$ cat config.mk
export PLATFORM = asap7
export DESIGN_NAME = sap_clock_ctrl
export DESIGN_NICKNAME = d
export VERILOG_FILES = /design/src/rtl/sap_clk_pkg.sv /design/src/rtl/edge_rise.sv /design/src/rtl/sap_clock_ctrl.sv
export SDC_FILE = /design/constraint.sdc
export NUM_CORES = 1
export LEC_CHECK = 0
export ABC_CLOCK_PERIOD_IN_PS = 290
export BUFFER_PORTS_ARGS = -buffer_cell BUFx2_ASAP7_75t_R
export CAP_MARGIN = 20
export CORE_MARGIN = 1.2
export CORE_UTILIZATION = 54
export CORNER = TC
export DETAILED_ROUTE_END_ITERATION = 16
export PLACE_DENSITY_LB_ADDON = 0.3
export SLEW_MARGIN = 10
export SYNTH_ARGS = -nofsm -noshare
export SYNTH_HDL_FRONTEND = slang
export SYNTH_SLANG_ARGS = --single-unit
$ cat constraint.sdc
# times in ps, capacitances in fF
create_clock -name clk -period 290 [get_ports clk]
set_input_delay 43.5 -clock clk [delete_from_list [all_inputs] [get_ports clk]]
set_output_delay 43.5 -clock clk [all_outputs]
set_load 1 [all_outputs]
$ cat src/rtl/sap_clk_pkg.sv
// Shared state encoding for the SAP-1 clock controller.
package sap_clk_pkg;
  localparam logic [1:0] ST_PAUSED = 2'd0;
  localparam logic [1:0] ST_RUN    = 2'd1;
  localparam logic [1:0] ST_HALTED = 2'd2;

  typedef enum logic [1:0] {
    PAUSED = ST_PAUSED,
    RUN    = ST_RUN,
    HALTED = ST_HALTED
  } clk_state_e;
endpackage

$ cat src/rtl/edge_rise.sv
// Rising-edge detector; RST_VAL=1 keeps a level held through reset from firing.
module edge_rise #(
  parameter logic RST_VAL = 1'b1
) (
  input  logic clk,
  input  logic rst_n,
  input  logic d_i,
  output logic rise_o
);
  logic prev_q;

  always_ff @(posedge clk or negedge rst_n) begin
    if (!rst_n) prev_q <= RST_VAL;
    else        prev_q <= d_i;
  end

  assign rise_o = d_i & ~prev_q;
endmodule

$ cat src/rtl/sap_clock_ctrl.sv
// SAP-1 clock-enable generator: single-step, auto-run divider and HLT latch.
module sap_clock_ctrl
  import sap_clk_pkg::*;
#(
  parameter int unsigned AUTO_DIV  = 25_000_000,
  parameter int unsigned CNT_W     = 25,
  parameter int unsigned STEPCNT_W = 8
) (
  input  logic                 clk,
  input  logic                 rst_n,
  input  logic                 step_pb,
  input  logic                 run_pb,
  input  logic                 mode_auto,
  input  logic                 hlt,
  output logic                 cpu_clk_en,
  output logic                 clk_led,
  output logic                 halted,
  output logic [1:0]           state_o,
  output logic [STEPCNT_W-1:0] pulse_cnt
);
  localparam logic [CNT_W-1:0] TERM = CNT_W'(AUTO_DIV - 1);

  logic mode_s1_q, mode_s_q;
  logic step_rise, run_rise;
  clk_state_e state_q, state_d;
  logic [CNT_W-1:0] div_cnt_q, div_cnt_d;
  logic en_q, led_q, pulse;
  logic [STEPCNT_W-1:0] pcnt_q;

  always_ff @(posedge clk or negedge rst_n) begin
    if (!rst_n) begin
      mode_s1_q <= 1'b0;
      mode_s_q  <= 1'b0;
    end else begin
      mode_s1_q <= mode_auto;
      mode_s_q  <= mode_s1_q;
    end
  end

  edge_rise #(.RST_VAL(1'b1)) u_step_rise (
    .clk(clk), .rst_n(rst_n), .d_i(step_pb), .rise_o(step_rise)
  );
  edge_rise #(.RST_VAL(1'b1)) u_run_rise (
    .clk(clk), .rst_n(rst_n), .d_i(run_pb), .rise_o(run_rise)
  );

  always_comb begin
    state_d   = state_q;
    div_cnt_d = div_cnt_q;
    pulse     = 1'b0;
    // hlt overrides every event, including a terminal-count pulse
    if (hlt) begin
      state_d = HALTED;
    end else begin
      case (state_q)
        RUN: begin
          if (run_rise || !mode_s_q) begin
            state_d   = PAUSED;
            div_cnt_d = '0;
          end else if (div_cnt_q == TERM) begin
            pulse     = 1'b1;
            div_cnt_d = '0;
          end else begin
            div_cnt_d = div_cnt_q + 1'b1;
          end
        end
        HALTED: state_d = HALTED;
        default: begin
          if (run_rise && mode_s_q) begin
            state_d   = RUN;
            div_cnt_d = '0;
          end else if (step_rise) begin
            pulse = 1'b1;
          end
        end
      endcase
    end
  end

  always_ff @(posedge clk or negedge rst_n) begin
    if (!rst_n) begin
      state_q   <= PAUSED;
      div_cnt_q <= '0;
      en_q      <= 1'b0;
      led_q     <= 1'b0;
      pcnt_q    <= '0;
    end else begin
      state_q   <= state_d;
      div_cnt_q <= div_cnt_d;
      en_q      <= pulse;
      led_q     <= led_q ^ pulse;
      pcnt_q    <= pcnt_q + STEPCNT_W'(pulse);
    end
  end

  assign cpu_clk_en = en_q;
  assign clk_led    = led_q;
  assign halted     = (state_q == HALTED);
  assign state_o    = state_q;
  assign pulse_cnt  = pcnt_q;
endmodule

$ cat asap7_excerpts/config.mk
# Excerpt of asap7/config.mk
# A value set with ?= is a default, which the design's own settings replace.
export DONT_USE_CELLS          = *x1p*_ASAP7* *xp*_ASAP7*
export DONT_USE_CELLS          += SDF* ICG*
export MIN_ROUTING_LAYER       ?= M2
export MIN_CLK_ROUTING_LAYER   ?= M4
export MAX_ROUTING_LAYER       ?= M7
$ cat asap7_excerpts/tech.lef
# Excerpt of asap7/lef/asap7_tech_1x_201209.lef
LAYER M1
  TYPE ROUTING ;
  DIRECTION VERTICAL ;
  PITCH 0.036 ;
  WIDTH 0.018 ;
END M1
LAYER M2
  TYPE ROUTING ;
  DIRECTION HORIZONTAL ;
  WIDTH 0.018 ;
  PITCH 0.045 0.036 ;
END M2
LAYER M3
  TYPE ROUTING ;
  DIRECTION VERTICAL ;
  PITCH 0.036 ;
  WIDTH 0.018 ;
END M3
LAYER M4
  TYPE ROUTING ;
  DIRECTION HORIZONTAL ;
  PITCH 0.048 ;
  WIDTH 0.024 ;
END M4
LAYER M5
  TYPE ROUTING ;
  DIRECTION VERTICAL ;
  PITCH 0.048 ;
  WIDTH 0.024 ;
END M5
LAYER M6
  TYPE ROUTING ;
  DIRECTION HORIZONTAL ;
  PITCH 0.064 ;
  WIDTH 0.032 ;
END M6
LAYER M7
  TYPE ROUTING ;
  DIRECTION VERTICAL ;
  PITCH 0.064 ;
  WIDTH 0.032 ;
  TYPE ROUTING ;
  DIRECTION VERTICAL ;
END M7
# Excerpt of asap7/lef/asap7sc7p5t_28_R_1x_220121a.lef
SITE asap7sc7p5t
  CLASS CORE ;
  SIZE 0.054 BY 0.270 ;
END asap7sc7p5t
$ cat asap7_excerpts/setRC.tcl
# Excerpt of asap7/setRC.tcl
# kohm/um and fF/um, for estimates until the routed wires are extracted.
set_layer_rc -layer M2 -resistance 4.62311E-02 -capacitance 1.84542E-01
set_layer_rc -layer M3 -resistance 3.63251E-02 -capacitance 1.53955E-01
set_layer_rc -layer M4 -resistance 2.03083E-02 -capacitance 1.89434E-01
set_layer_rc -layer M5 -resistance 1.93005E-02 -capacitance 1.71593E-01
set_layer_rc -layer M6 -resistance 1.18619E-02 -capacitance 1.76146E-01
set_layer_rc -layer M7 -resistance 1.25311E-02 -capacitance 1.47030E-01
set_wire_rc -signal -resistance 3.23151E-02 -capacitance 1.73323E-01
set_wire_rc -clock -resistance 5.13971E-02 -capacitance 1.44549E-01
$ cat asap7_excerpts/cells.lib
/* Excerpt of the cell library that the flow read, with its values unchanged. Cells: for some kinds
   of gate, the type with the most total area after synthesis of run 1. Some cells of the worst
   setup path after synthesis of run 1 are included. Delay tables are given for some arcs of that
   path. Where several tables fit an arc's edges, the slowest sets its delay; tables that set no
   delay on this path are left out. All files have the units and conditions of the first. Everything
   else is left out. */
/* asap7/lib/NLDM/asap7sc7p5t_AO_RVT_TT_nldm_211120.lib.gz */
library (asap7sc7p5t_AO_RVT_TT_nldm_211120) {
  delay_model : table_lookup;
  capacitive_load_unit (1,ff);
  leakage_power_unit : "1pW";
  time_unit : "1ps";
  voltage_unit : "1V";
  input_threshold_pct_fall : 50;
  input_threshold_pct_rise : 50;
  nom_temperature : 25;
  nom_voltage : 0.7;
  output_threshold_pct_fall : 50;
  output_threshold_pct_rise : 50;
  slew_lower_threshold_pct_fall : 10;
  slew_lower_threshold_pct_rise : 10;
  slew_upper_threshold_pct_fall : 90;
  slew_upper_threshold_pct_rise : 90;
  operating_conditions (PVT_0P7V_25C) {
    process : 1;
    temperature : 25;
    voltage : 0.7;
  }
  lu_table_template (delay_template_7x7_x1) {
    variable_1 : input_net_transition;
    variable_2 : total_output_net_capacitance;
  }
  cell (AO211x2_ASAP7_75t_R) {
    area : 0.23328;
    pin (Y) {
      direction : output;
      function : "(A1 * A2) + (B) + (C)";
      timing () {
        related_pin : "B";
        timing_sense : positive_unate;
        timing_type : combinational;
        when : "(A1 * !A2 * !C)";
        cell_fall (delay_template_7x7_x1) {
          index_1 ("5, 10, 20, 40, 80, 160, 320");
          index_2 ("1.44, 2.88, 5.76, 11.52, 23.04, 46.08, 92.16");
          values ( \
            "23.6609, 27.1144, 32.8475, 42.9282, 61.9495, 99.4853, 174.362", \
            "24.9436, 28.4097, 34.1446, 44.2243, 63.2577, 100.794, 175.673", \
            "27.4409, 30.8965, 36.6378, 46.7245, 65.7592, 103.3, 178.177", \
            "31.7855, 35.3094, 41.164, 51.2613, 70.3104, 107.867, 182.748", \
            "37.841, 41.509, 47.4799, 57.8115, 77.0859, 114.71, 189.535", \
            "45.6947, 49.5234, 55.7742, 66.2762, 85.5996, 123.534, 198.533", \
            "55.2529, 59.6668, 66.4016, 77.3183, 96.8263, 134.542, 209.512" \
          );
        }
      }
    }
    pin (A1) {
      direction : input;
      capacitance : 0.904652;
    }
    pin (A2) {
      direction : input;
      capacitance : 0.85239;
    }
    pin (B) {
      direction : input;
      capacitance : 0.820134;
    }
    pin (C) {
      direction : input;
      capacitance : 0.859869;
    }
  }
}
/* asap7/lib/NLDM/asap7sc7p5t_OA_RVT_TT_nldm_211120.lib.gz */
library (asap7sc7p5t_OA_RVT_TT_nldm_211120) {
  cell (OAI21x1_ASAP7_75t_R) {
    area : 0.11664;
    leakage_power () {
      value : 140.085;
    }
    pin (Y) {
      direction : output;
      function : "(!A1 * !A2) + (!B)";
    }
    pin (A1) {
      direction : input;
      capacitance : 1.1124;
    }
    pin (A2) {
      direction : input;
      capacitance : 0.952497;
    }
    pin (B) {
      direction : input;
      capacitance : 1.25069;
    }
  }
}
/* asap7/lib/NLDM/asap7sc7p5t_SEQ_RVT_TT_nldm_220123.lib */
library (asap7sc7p5t_SEQ_RVT_TT_nldm_220123) {
  lu_table_template (delay_template_7x7) {
    variable_1 : input_net_transition;
    variable_2 : total_output_net_capacitance;
  }
  cell (DFFASRHQNx1_ASAP7_75t_R) {
    area : 0.37908;
    leakage_power () {
      value : 288.555;
    }
    pin (QN) {
      direction : output;
      function : "IQN";
      timing () {
        related_pin : "CLK";
        timing_sense : non_unate;
        timing_type : rising_edge;
        cell_fall (delay_template_7x7) {
          index_1 ("5, 10, 20, 40, 80, 160, 320");
          index_2 ("0.72, 1.44, 2.88, 5.76, 11.52, 23.04, 46.08");
          values ( \
            "52.3163, 58.133, 67.2161, 80.6453, 102.26, 141.037, 216.121", \
            "54.0278, 59.8579, 68.9454, 82.3745, 103.994, 142.767, 217.848", \
            "57.3852, 63.2169, 72.3062, 85.7377, 107.359, 146.133, 221.215", \
            "63.0432, 68.8819, 77.9739, 91.4094, 113.046, 151.79, 226.828", \
            "71.2421, 77.1001, 86.1947, 99.6339, 121.274, 160.028, 235.072", \
            "82.509, 88.3227, 97.4044, 110.844, 132.466, 171.227, 246.26", \
            "97.6352, 103.419, 112.47, 125.896, 147.549, 186.348, 261.403" \
          );
        }
      }
    }
    pin (CLK) {
      direction : input;
      capacitance : 0.462899;
    }
    pin (D) {
      direction : input;
      capacitance : 0.561679;
    }
    pin (RESETN) {
      direction : input;
      capacitance : 0.73979;
    }
    pin (SETN) {
      direction : input;
      capacitance : 1.07945;
    }
    ff (IQN,IQNN) {
      clear : "!SETN";
      clocked_on : "CLK";
      next_state : "!D";
      preset : "!RESETN";
    }
  }
}
/* asap7/lib/NLDM/asap7sc7p5t_SIMPLE_RVT_TT_nldm_211120.lib.gz */
library (asap7sc7p5t_SIMPLE_RVT_TT_nldm_211120) {
  lu_table_template (delay_template_7x7_x1) {
    variable_1 : input_net_transition;
    variable_2 : total_output_net_capacitance;
  }
  cell (AND2x2_ASAP7_75t_R) {
    area : 0.08748;
    leakage_power () {
      value : 149.786;
    }
    pin (Y) {
      direction : output;
      function : "(A * B)";
    }
    pin (A) {
      direction : input;
      capacitance : 0.483326;
    }
    pin (B) {
      direction : input;
      capacitance : 0.526322;
    }
  }
  cell (OR4x1_ASAP7_75t_R) {
    area : 0.10206;
    pin (Y) {
      direction : output;
      function : "(A) + (B) + (C) + (D)";
      timing () {
        related_pin : "A";
        timing_sense : positive_unate;
        timing_type : combinational;
        cell_fall (delay_template_7x7_x1) {
          index_1 ("5, 10, 20, 40, 80, 160, 320");
          index_2 ("0.72, 1.44, 2.88, 5.76, 11.52, 23.04, 46.08");
          values ( \
            "31.7586, 35.8419, 42.4204, 53.4668, 73.1916, 110.874, 185.607", \
            "32.5444, 36.6141, 43.2247, 54.2586, 73.9771, 111.687, 186.401", \
            "34.8746, 38.9533, 45.5377, 56.5837, 76.3293, 114.017, 188.751", \
            "40.6072, 44.657, 51.1899, 62.2446, 81.9758, 119.677, 194.4", \
            "49.3428, 53.5045, 60.4767, 71.8602, 91.7959, 129.553, 204.302", \
            "62.3564, 66.7744, 73.6248, 84.9738, 105.066, 143.264, 217.928", \
            "81.5583, 86.2878, 93.4991, 105.023, 125.225, 163.369, 238.772" \
          );
        }
      }
    }
    pin (A) {
      direction : input;
      capacitance : 0.596175;
    }
    pin (B) {
      direction : input;
      capacitance : 0.551855;
    }
    pin (C) {
      direction : input;
      capacitance : 0.547777;
    }
    pin (D) {
      direction : input;
      capacitance : 0.567232;
    }
  }
  cell (XNOR2x2_ASAP7_75t_R) {
    area : 0.16038;
    leakage_power () {
      value : 236.537;
    }
    pin (Y) {
      direction : output;
      function : "(A * B) + (!A * !B)";
    }
    pin (A) {
      direction : input;
      capacitance : 0.972655;
    }
    pin (B) {
      direction : input;
      capacitance : 0.940348;
    }
  }
}
Cells and area after synthesis of run 1, for the excerpt's cell types.
Instances and area: DFFASRHQNx1 (count 41, area of all instances 15.542 um2); XNOR2x2 (count 11, area of all instances 1.764 um2); OAI21x1 (count 13, area of all instances 1.516 um2); AND2x2 (count 14, area of all instances 1.225 um2); OR4x1 (count 8, area of all instances 0.816 um2); AO211x2 (count 2, area of all instances 0.467 um2); types not in the excerpt (21) (count 99, area of all instances 8.981 um2); total (count 188, area of all instances 30.312 um2).

Slew, load and delay along the worst setup path after synthesis of run 1. OpenSTA, ideal clock, no wires.

Kind: register -> register. Launch clock arrival: 0.0 ps.

Arc by arc: DFFASRHQNx1 (pins CLK -> QN, edges rise -> fall, input transition 0.0 ps, fanout 4, load capacitance 3.14 fF, arc delay 66.7 ps); OR4x2 (pins D -> Y, edges fall -> fall, input transition 39.8 ps, fanout 7, load capacitance 4.26 fF, arc delay 59.9 ps); OR4x1 (pins A -> Y, edges fall -> fall, input transition 27.4 ps, fanout 1, load capacitance 0.82 fF, arc delay 37.6 ps); AO211x2 (pins B -> Y, edges fall -> fall, input transition 14.9 ps, fanout 10, load capacitance 7.16 fF, arc delay 37.8 ps); OR5x1 (pins E -> Y, edges fall -> fall, input transition 29.5 ps, fanout 2, load capacitance 1.51 fF, arc delay 54.8 ps); XOR2x2 (pins B -> Y, edges fall -> rise, input transition 22.4 ps, fanout 1, load capacitance 0.53 fF, arc delay 36.0 ps); AND2x2 (pins B -> Y, edges rise -> rise, input transition 9.1 ps, fanout 1, load capacitance 0.56 fF, arc delay 18.6 ps).

Arrival: 311.4 ps. Data required time: 271.2 ps. Slack: -40.1 ps.

==> results of run 1 <==
-- kinds of logic after synthesis --
kind of cell	Yosys count	synth area share (%)
AND/OR/NAND/NOR	78	24.34
flip-flops	41	51.27
buffers and inverters	25	4.570
AO/OA/AOI/OAI	24	9.620
XOR/XNOR	19	10.05
other	1	0.1443
-- area by class of cell --
class / instances / share of cell area [%]
well taps: 54 / 3.953
clock inverters: 3 / 0.6589
tie cells: 41 / 4.502
repair buffers: 71 / 15.41
flip-flops and latches: 41 / 39.02
inverters: 18 / 2.050
clock buffers: 5 / 0.9151
multi-input cells: 121 / 33.49
-- through the flow --
step | area [sq um] | worst slack (ps) | instances | setup TNS (ps) | hold slack, ps
3_5_place_dp | 38.14 | -22.49 | 334 | -199.8 | 48.87
6_report | 39.83 | -25.73 | 354 | -255.1 | 15.40
2_1_floorplan | 32.15 | -37.94 | 228 | -324.2 | 16.83
5_1_grt | 39.83 | -33.48 | 354 | -432.4 | 12.10
4_1_cts | 39.38 | -24.57 | 350 | -226.4 | 1.231
3_3_place_gp | 38.14 | -18.85 | 334 | -174.4 | 47.33
-- worst max-delay path: cells and delay by family, from the launching register on --
family                 cells  cell delay [ps]
AO/OA/AOI/OAI              1               30
buffers and inverters      1               22
flip-flops                 1               67
AND/OR/NAND/NOR            5              180
-- cell usage in the layout, fill, tap and decap left out, drive strengths merged, types with 6 or more instances in the layout --
cell type,instances
XOR2,8
DFFASRHQN,41
AND3,14
OR4,11
AND2,14
OAI21,13
XNOR2,11
INV,21
TIEHI,41
OR5,7
NAND2,6
BUF,76
OR3,13
-- power by group --
part,switching (mW),total [mW],internal (mW)
sequential,0.00992,0.147,0.137
combinational,0.0293,0.0671,0.0378
clock,0.0582,0.0813,0.0231
total,0.0974,0.296,0.198
-- registers in the layout (all words and copies together) (netlist names) --
name / count
state_o: 2
mode_s_q: 1
clk_led: 1
u_run_rise.prev_q: 1
mode_s1_q: 1
u_step_rise.prev_q: 1
div_cnt_q: 25
pulse_cnt: 8
cpu_clk_en: 1
-- per-layer routing --
metal  GRT usage (%)  share of wire, %
M6                 0                 0
M4             2.220               8.8
M5             1.794               2.2
M2             14.83                38
M3             13.24                50
M7                 0                 0
-- final timing paths --
check                                    startpoint                      endpoint  slack [ps]  cells after the start
hold / removal                                  hlt        state_o[0]$_DFFE_PN0P_          15                      3
setup reg to reg           div_cnt_q[3]$_DFFE_PN0P_     div_cnt_q[23]$_DFFE_PN0P_         -26                      7
max in group asynchronous                     rst_n  u_step_rise.prev_q$_DFF_PN1_         194                      1
min in group asynchronous                     rst_n      div_cnt_q[6]$_DFFE_PN0P_          16                      1
hold reg to reg                 mode_s1_q$_DFF_PN0_            mode_s_q$_DFF_PN0_          46                      1
setup / recovery           div_cnt_q[3]$_DFFE_PN0P_     div_cnt_q[23]$_DFFE_PN0P_         -26                      7
-- repair_timing --
| action | in CTS | in global routing |
|---|---|---|
| hold buffers | 6 | 1 |
| hold endpoints to repair | 4 | 1 |
| setup buffers | 2 | 3 |
| setup endpoints to repair | 20 | 27 |
| pin swaps | 16 | 11 |
| gates resized for setup | 0 | 3 |
==> metrics.json, run 1 <==
{
  "clock_network": {
    "cts_num_sinks": 41,
    "cts-buffers-inserted": 5,
    "clock_tree.htree_level_count": 2,
    "clkLatencyLatePin_ps": 55,
    "cts_max_path_buffers": 2,
    "tritoncts_clock_tree": "done",
    "root_buffer": "BUFx2",
    "worst_setup_hold_path_clk_slew_ps": 39
  },
  "worst_setup_path": {
    "crit_path_end_kind": "flip-flop",
    "crit_path_cell_trace": "OR4x2 -> OR4x1 -> AO211x2 -> BUFx3 -> OR4x2 -> NAND2x1 -> AND3x1",
    "critical-path-slowest-cell": "DFFASRHQNx1",
    "worst-path-max-fanout": 5,
    "timing.critical_path.slowest_cell_delay_ps": 67,
    "critical_path.startpoint_type": "flip-flop",
    "cp_data_required_time_ps": 329,
    "cp_data_arrival_time_ps": 355,
    "type_of_the_setup_path_with_the_least_slack": "reg2reg",
    "critical_path_most_common_cell": "OR4x2"
  },
  "sta": {
    "final-max-slew-violation-count": 0,
    "finalSetupViolCount": 18,
    "final_min_period_over_clock_period_pct": 108.9,
    "min_period_ps": 315.7,
    "tightest_slew_ps": 178.9,
    "max_clock_freq_mhz": 3167,
    "worst_slew_margin_rel_pct": 44.11,
    "worst_clock_skew_ps": 5.992,
    "grt_setup_unrepaired": "true",
    "final_hold_fails": 0,
    "post_route_worst_setup_slack_ps": -25.73
  },
  "route": {
    "wl_m3_um": 257,
    "ant_nets": 0,
    "post_drt_wl_per_cell_um": 1.438,
    "wl_m4_um": 45,
    "detail_route.first_pass.iterations": 2,
    "drtIter0Drc": 29,
    "post_drt_via_cell_ratio": 6.048,
    "routed_wl_um": 509,
    "via_count": 2141,
    "wl_m2_um": 195,
    "drt_drc": 0
  },
  "logic_synthesis": {
    "yosysTopAreaCellShare_pct": 51.27,
    "synth_cells": 188,
    "dominantRegCellSynth": "DFFASRHQNx1",
    "postSynth.asyncResetShare_pct": 100.0,
    "synth.cells.most_frequent": "41 x DFFASRHQNx1, 18 x INVx1, 14 x AND2x2",
    "synth_area_leader_cell": "DFFASRHQNx1",
    "syn-cell-area_sq_um": 30.31,
    "synth_register_bits": 41,
    "synth_most_common_cell": "DFFASRHQNx1",
    "post_synth_main_area_contributors": "DFFASRHQNx1 51%, XNOR2x2 5.8%, OAI21x1 5.0%",
    "seq_area_frac_synth_pct": 51.27,
    "ys.warnings.count": 1,
    "synth.avg_cell_area_sq_um": 0.1612,
    "ys_types": 27
  },
  "floorplanning": {
    "floorplan.initialDensity_pct": 56.21,
    "core_region_area_sq_um": 53.93,
    "pin_count": 19,
    "fp.dieW_um": 9.892,
    "die_height_um": 9.892,
    "core.rowCount": 27,
    "die-area_sq_um": 97.85
  },
  "min_path": {
    "worst_hold_path_type": "in2reg"
  },
  "global_route": {
    "grtUsageTotal_pct": 6.572,
    "grt_start_max_net_pins": 42,
    "gr-total-overflow": 0,
    "first_global_vias": 1927,
    "grt_pass1_wl_um": 853
  },
  "placed_design": {
    "placement.io_buffers": 18,
    "gp_congestion": 0.5352,
    "dp_hpwl_um": 375.5
  },
  "power": {
    "power.leakage_nw": 30.66,
    "overall_power_after_layout_mw": 0.2957,
    "cellPowerDensity_nw_per_um2": 7424,
    "vdd.ir_drop.worst_mv": 2.684
  },
  "layout": {
    "area_growth_from_synthesis_to_layout_pct": 31.41,
    "antenna_cells_inserted": 0,
    "n_fill_cell": 270,
    "seqCellArea_sq_um": 15.54,
    "drive_above_1_share_pct": 43.33,
    "final_nets": 305,
    "multi_input_area_sq_um": 13.34,
    "fin_util_pct": 73.86
  },
  "outcome": {
    "failing_checks": "setup timing",
    "run_status": "finished, violations left"
  },
  "job": {
    "drv.max_cap_violation_count": 0
  }
}
Power figures use the tool's default switching activity.
==> run 2, diff against run 1 <==
--- a/config.mk
+++ b/config.mk
@@ -18,2 +18,4 @@
 export SYNTH_HDL_FRONTEND = slang
+export SYNTH_HIERARCHICAL = 1
+export SYNTH_MINIMUM_KEEP_SIZE = 0
 export SYNTH_SLANG_ARGS = --single-unit
==> constraint.sdc (replaced) <==
# times in ps, capacitances in fF
create_clock -name clk -period 290 [get_ports clk]
set_input_delay 29 -clock clk [delete_from_list [all_inputs] [get_ports clk]]
set_output_delay 29 -clock clk [all_outputs]
set_load 1 [all_outputs]
==> run 2 against run 1 <==
Effect of this change:
- the run still ends with setup timing unresolved
- via count grew 7.1%
- maximum frequency increased by 0.94%
- cell area is 0.92% higher
- sequential share of layout area fell by 0.35 points
- sequential cell count stayed put
- setup slack better by 2.9 ps
- clock-buffer cell count is 3 higher
- area after synthesis is 4.2% higher
- combinational power down 30%
- worst hold slack worse by 12 ps
- final cell count is 2.0% higher
- largest power group unchanged
- highest routed layer unchanged
==> metrics.json, run 2 <==
{
  "route": {
    "drtIter0Drc": {"value": 35, "change": "was 29"},
    "routed_wl": {"value": 585, "unit": "um", "change": "was 509 um"},
    "detail_route.first_pass.iterations": {"value": 4, "change": "was 2"},
    "wl_m4": {"value": 57, "unit": "um", "change": "was 45 um"},
    "drt_drc": {"value": 0, "change": "unchanged"},
    "wl_m3": {"value": 310, "unit": "um", "change": "was 257 um"},
    "wl_m2": {"value": 203, "unit": "um", "change": "was 195 um"},
    "ant_nets": {"value": 0, "change": "unchanged"},
    "via_count": {"value": 2292, "change": "was 2141"},
    "post_drt_via_cell_ratio": {"value": 6.349, "change": "was 6.048"},
    "post_drt_wl_per_cell": {"value": 1.620, "unit": "um", "change": "was 1.438 um"}
  },
  "logic_synthesis": {
    "synth_register_bits": {"value": 41, "change": "unchanged"},
    "syn-cell-area": {"value": 31.60, "unit": "sq um", "change": "was 30.31 sq um"},
    "yosysTopAreaCellShare": {"value": 49.19, "unit": "%", "change": "was 51.27%"},
    "seq_area_frac_synth": {"value": 49.19, "unit": "%", "change": "was 51.27%"},
    "ys_types": {"value": 29, "change": "was 27"},
    "postSynth.asyncResetShare": {"value": 100.0, "unit": "%", "change": "unchanged"},
    "ys.warnings.count": {"value": 34, "change": "was 1"},
    "synth_cells": {"value": 202, "change": "was 188"},
    "synth_most_common_cell": {"value": "DFFASRHQNx1", "change": "unchanged"},
    "synth.cells.most_frequent": {"value": "41 x DFFASRHQNx1, 19 x OAI21x1, 19 x OR3x1, 17 x INVx1, 11 x OR4x1", "change": "was 41 x DFFASRHQNx1, 18 x INVx1, 14 x AND2x2"},
    "post_synth_main_area_contributors": {"value": "DFFASRHQNx1 49%, OAI21x1 7.0%, OR3x1 5.3%", "change": "was DFFASRHQNx1 51%, XNOR2x2 5.8%, OAI21x1 5.0%"},
    "synth.avg_cell_area": {"value": 0.1564, "unit": "sq um", "change": "was 0.1612 sq um"},
    "dominantRegCellSynth": {"value": "DFFASRHQNx1", "change": "unchanged"},
    "synth_area_leader_cell": {"value": "DFFASRHQNx1", "change": "unchanged"}
  },
  "layout": {
    "antenna_cells_inserted": {"value": 0, "change": "unchanged"},
    "n_fill_cell": {"value": 285, "change": "was 270"},
    "top_register": {"value": "div_cnt_q", "change": "unchanged"},
    "final_nets": {"value": 312, "change": "was 305"},
    "area_growth_from_synthesis_to_layout": {"value": 27.23, "unit": "%", "change": "was 31.41%"},
    "fin_util": {"value": 72.94, "unit": "%", "change": "was 73.86%"},
    "final_cell_mix": {"value": "41 x DFFASRHQNx1, 41 x TIEHIx1, 40 x BUFx3, 32 x BUFx2, 19 x OAI21x1", "change": "was 41 x DFFASRHQNx1, 41 x TIEHIx1, 41 x BUFx3, 30 x BUFx2, 16 x INVx1"},
    "largest_register_ff_count": {"value": 25, "change": "unchanged"},
    "drive_above_1_share": {"value": 40.39, "unit": "%", "change": "was 43.33%"}
  },
  "power": {
    "overall_power_after_layout": {"value": 0.2630, "unit": "mW", "change": "was 0.2957 mW"},
    "cellPowerDensity": {"value": 6544, "unit": "nW/um^2", "change": "was 7424 nW/um^2"},
    "vdd.ir_drop.worst": {"value": 2.156, "unit": "mV", "change": "was 2.684 mV"},
    "power.leakage": {"value": 30.40, "unit": "nW", "change": "was 30.66 nW"}
  },
  "worst_setup_path": {
    "type_of_the_setup_path_with_the_least_slack": {"value": "reg2reg", "change": "unchanged"},
    "capture_point_of_the_worst_path": {"value": "div_cnt_q[16]$_DFFE_PN0P_", "change": "was div_cnt_q[23]$_DFFE_PN0P_"},
    "timing.reg2reg.worst_path_depth": {"value": 6, "change": "was 7"},
    "timing.critical_path.slowest_cell_delay": {"value": 67, "unit": "ps", "change": "about the same"},
    "crit_path_end_kind": {"value": "flip-flop", "change": "unchanged"},
    "critical_path_most_common_cell": {"value": "OR4x1", "change": "was OR4x2"},
    "cp_data_required_time": {"value": 331, "unit": "ps", "change": "was 329 ps"},
    "rrSetupSlack": {"value": -23, "unit": "ps", "change": "was -26 ps"},
    "critical-path-slowest-cell": {"value": "DFFASRHQNx1", "change": "unchanged"},
    "worst-path-max-fanout": {"value": 3, "change": "was 5"},
    "worst_r2r_startpoint": {"value": "div_cnt_q[3]$_DFFE_PN0P_", "change": "unchanged"},
    "cp-startpoint": {"value": "div_cnt_q[3]$_DFFE_PN0P_", "change": "unchanged"},
    "rr_endpoint": {"value": "div_cnt_q[16]$_DFFE_PN0P_", "change": "was div_cnt_q[23]$_DFFE_PN0P_"},
    "critical_path.startpoint_type": {"value": "flip-flop", "change": "unchanged"},
    "cp_data_arrival_time": {"value": 354, "unit": "ps", "change": "was 355 ps"},
    "crit_path_cell_trace": {"value": "OR4x1 -> OR5x2 -> OR3x2 -> OR4x1 -> XOR2x2 -> AND2x2", "change": "was OR4x2 -> OR4x1 -> AO211x2 -> BUFx3 -> OR4x2 -> NAND2x1 -> AND3x1"}
  },
  "outcome": {
    "run_status": {"value": "finished, violations left", "change": "unchanged"},
    "failing_checks": {"value": "setup timing", "change": "unchanged"}
  },
  "sta": {
    "min_period": {"value": 312.8, "unit": "ps", "change": "was 315.7 ps"},
    "post_route_worst_setup_slack": {"value": -22.78, "unit": "ps", "change": "was -25.73 ps"},
    "final-max-slew-violation-count": {"value": 0, "change": "unchanged"},
    "worst_slew_margin_rel": {"value": 42.87, "unit": "%", "change": "was 44.11%"},
    "tightest_slew": {"value": 182.8, "unit": "ps", "change": "was 178.9 ps"},
    "worst_clock_skew": {"value": 5.873, "unit": "ps", "change": "was 5.992 ps"},
    "grt_setup_unrepaired": {"value": "true", "change": "unchanged"},
    "final_min_period_over_clock_period": {"value": 107.9, "unit": "%", "change": "was 108.9%"},
    "final_hold_fails": {"value": 0, "change": "unchanged"},
    "timing.setup.tns": {"value": -406.2, "unit": "ps", "change": "was -255.1 ps"},
    "max_clock_freq": {"value": 3197, "unit": "MHz", "change": "was 3167 MHz"},
    "finalSetupViolCount": {"value": 24, "change": "was 18"}
  },
  "floorplanning": {
    "die-area": {"value": 101.0, "unit": "sq um", "change": "was 97.85 sq um"},
    "pin_count": {"value": 19, "change": "unchanged"},
    "core_region_area": {"value": 55.11, "unit": "sq um", "change": "was 53.93 sq um"},
    "die_height": {"value": 10.05, "unit": "um", "change": "was 9.892 um"},
    "core.rowCount": {"value": 27, "change": "unchanged"},
    "floorplan.initialDensity": {"value": 57.33, "unit": "%", "change": "was 56.21%"},
    "fp.dieW": {"value": 10.05, "unit": "um", "change": "was 9.892 um"}
  },
  "placed_design": {
    "dpl_worst_slack": {"value": -21.67, "unit": "ps", "change": "was -22.49 ps"},
    "gp_congestion": {"value": 0.5507, "change": "was 0.5352"},
    "placement.io_buffers": {"value": 18, "change": "unchanged"},
    "dp_hpwl": {"value": 419.6, "unit": "um", "change": "was 375.5 um"}
  },
  "clock_network": {
    "cts-buffers-inserted": {"value": 5, "change": "unchanged"},
    "tritoncts_clock_tree": {"value": "done", "change": "unchanged"},
    "root_buffer": {"value": "BUFx2", "change": "unchanged"},
    "cts_max_path_buffers": {"value": 2, "change": "unchanged"},
    "clkLatencyLatePin": {"value": 54, "unit": "ps", "change": "was 55 ps"},
    "cts_num_sinks": {"value": 41, "change": "unchanged"},
    "worst_setup_hold_path_clk_slew": {"value": 34, "unit": "ps", "change": "was 39 ps"},
    "clock_tree.htree_level_count": {"value": 2, "change": "unchanged"}
  },
  "job": {
    "drv.max_cap_violation_count": {"value": 0, "change": "unchanged"}
  },
  "global_route": {
    "gr-total-overflow": {"value": 0, "change": "unchanged"},
    "grt_start_max_net_pins": {"value": 42, "change": "unchanged"},
    "first_global_vias": {"value": 2194, "change": "was 1927"},
    "grt_pass1_wl": {"value": 965, "unit": "um", "change": "was 853 um"},
    "grtUsageTotal": {"value": 7.417, "unit": "%", "change": "was 6.572%"}
  },
  "min_path": {
    "worst_hold_path_type": {"value": "in2async", "change": "was in2reg"}
  }
}
==> run 2: cell count changes in the layout (fill, tap and decap cells not counted), sizes merged, moves of 3 or more <==
cell   previous run  this run
XNOR2            11         7
OA21              0         3
INV              21        17
OR5               7        10
OR3              13        21
AND2             14        11
OAI21            13        19
XOR2              8         4
==> run 2: metal layers <==
metal	track usage, %	up-vias	part of all wire [%]
M7	0	-	0
M6	0	0	0
M1	-	871	-
M2	15.50	1272	35
M3	16.07	135	53
M5	1.938	0	2.2
M4	2.394	14	9.7
==> run 2: worst min path at each step <==
stage                    from                     endpoint  slack, ps  cells after the start
finish                  rst_n         cpu_clk_en$_DFF_PN0_          3                      1
global route        mode_auto          mode_s1_q$_DFF_PN0_          1                      3
CTS                 mode_auto          mode_s1_q$_DFF_PN0_          4                      3
detailed placement  mode_auto          mode_s1_q$_DFF_PN0_         34                      1
global placement    mode_auto          mode_s1_q$_DFF_PN0_         34                      1
floorplan               rst_n  u_run_rise/prev_q$_DFF_PN1_          2                      0
==> run 2: logic make-up after synthesis <==
| family | share of synthesized area, % |
|---|---|
| AO/OA/AOI/OAI | 12.60 |
| XOR/XNOR | 5.630 |
| buffers and inverters | 5.814 |
| flip-flops | 49.19 |
| other | 0.4153 |
| AND/OR/NAND/NOR | 26.35 |
==> run 2: final cells by class <==
class | count | area, sq um | share of cell area [%]
Tie cell | 41 | 1.793 | 4.461
Multi-Input combinational cell | 132 | 14.10 | 35.07
Clock buffer | 8 | 0.5832 | 1.451
Sequential cell | 41 | 15.54 | 38.67
Tap cell | 54 | 1.575 | 3.917
Timing Repair Buffer | 68 | 5.832 | 14.51
Inverter | 17 | 0.7727 | 1.922
==> run 2: power breakdown <==
| part | total, mW | internal [mW] | switching [mW] |
|---|---|---|---|
| logic | 0.0471 | 0.0239 | 0.0231 |
| registers | 0.138 | 0.130 | 0.00789 |
| clock network | 0.0780 | 0.0277 | 0.0504 |
| total | 0.263 | 0.182 | 0.0814 |
==> run 2: critical path, delay by kind of cell, from the launching register on <==
kind | cells | cell delay, ps
simple gates | 5 | 197
xor+xnor | 1 | 37
flops | 1 | 67
==> run 2: what timing repair did <==
action | in CTS | in global routing
setup buffers | 3 | 2
hold endpoints to repair | 3 | 0
pin swaps | 9 | 10
gates cloned | 0 | 1
hold buffers | 6 | 0
endpoints found under the setup margin | 26 | 30
resized for setup | 0 | 5
==> run 2: metrics by stage <==
| step | instance area, sq um | hold WS (ps) | instances |
|---|---|---|---|
| floorplan | 33.27 | 2.332 | 240 |
| global placement | 38.64 | 34.46 | 342 |
| detailed placement | 38.64 | 34.48 | 342 |
| CTS | 39.92 | 4.125 | 359 |
| global route | 40.20 | 1.147 | 361 |
| finish | 40.20 | 3.120 | 361 |
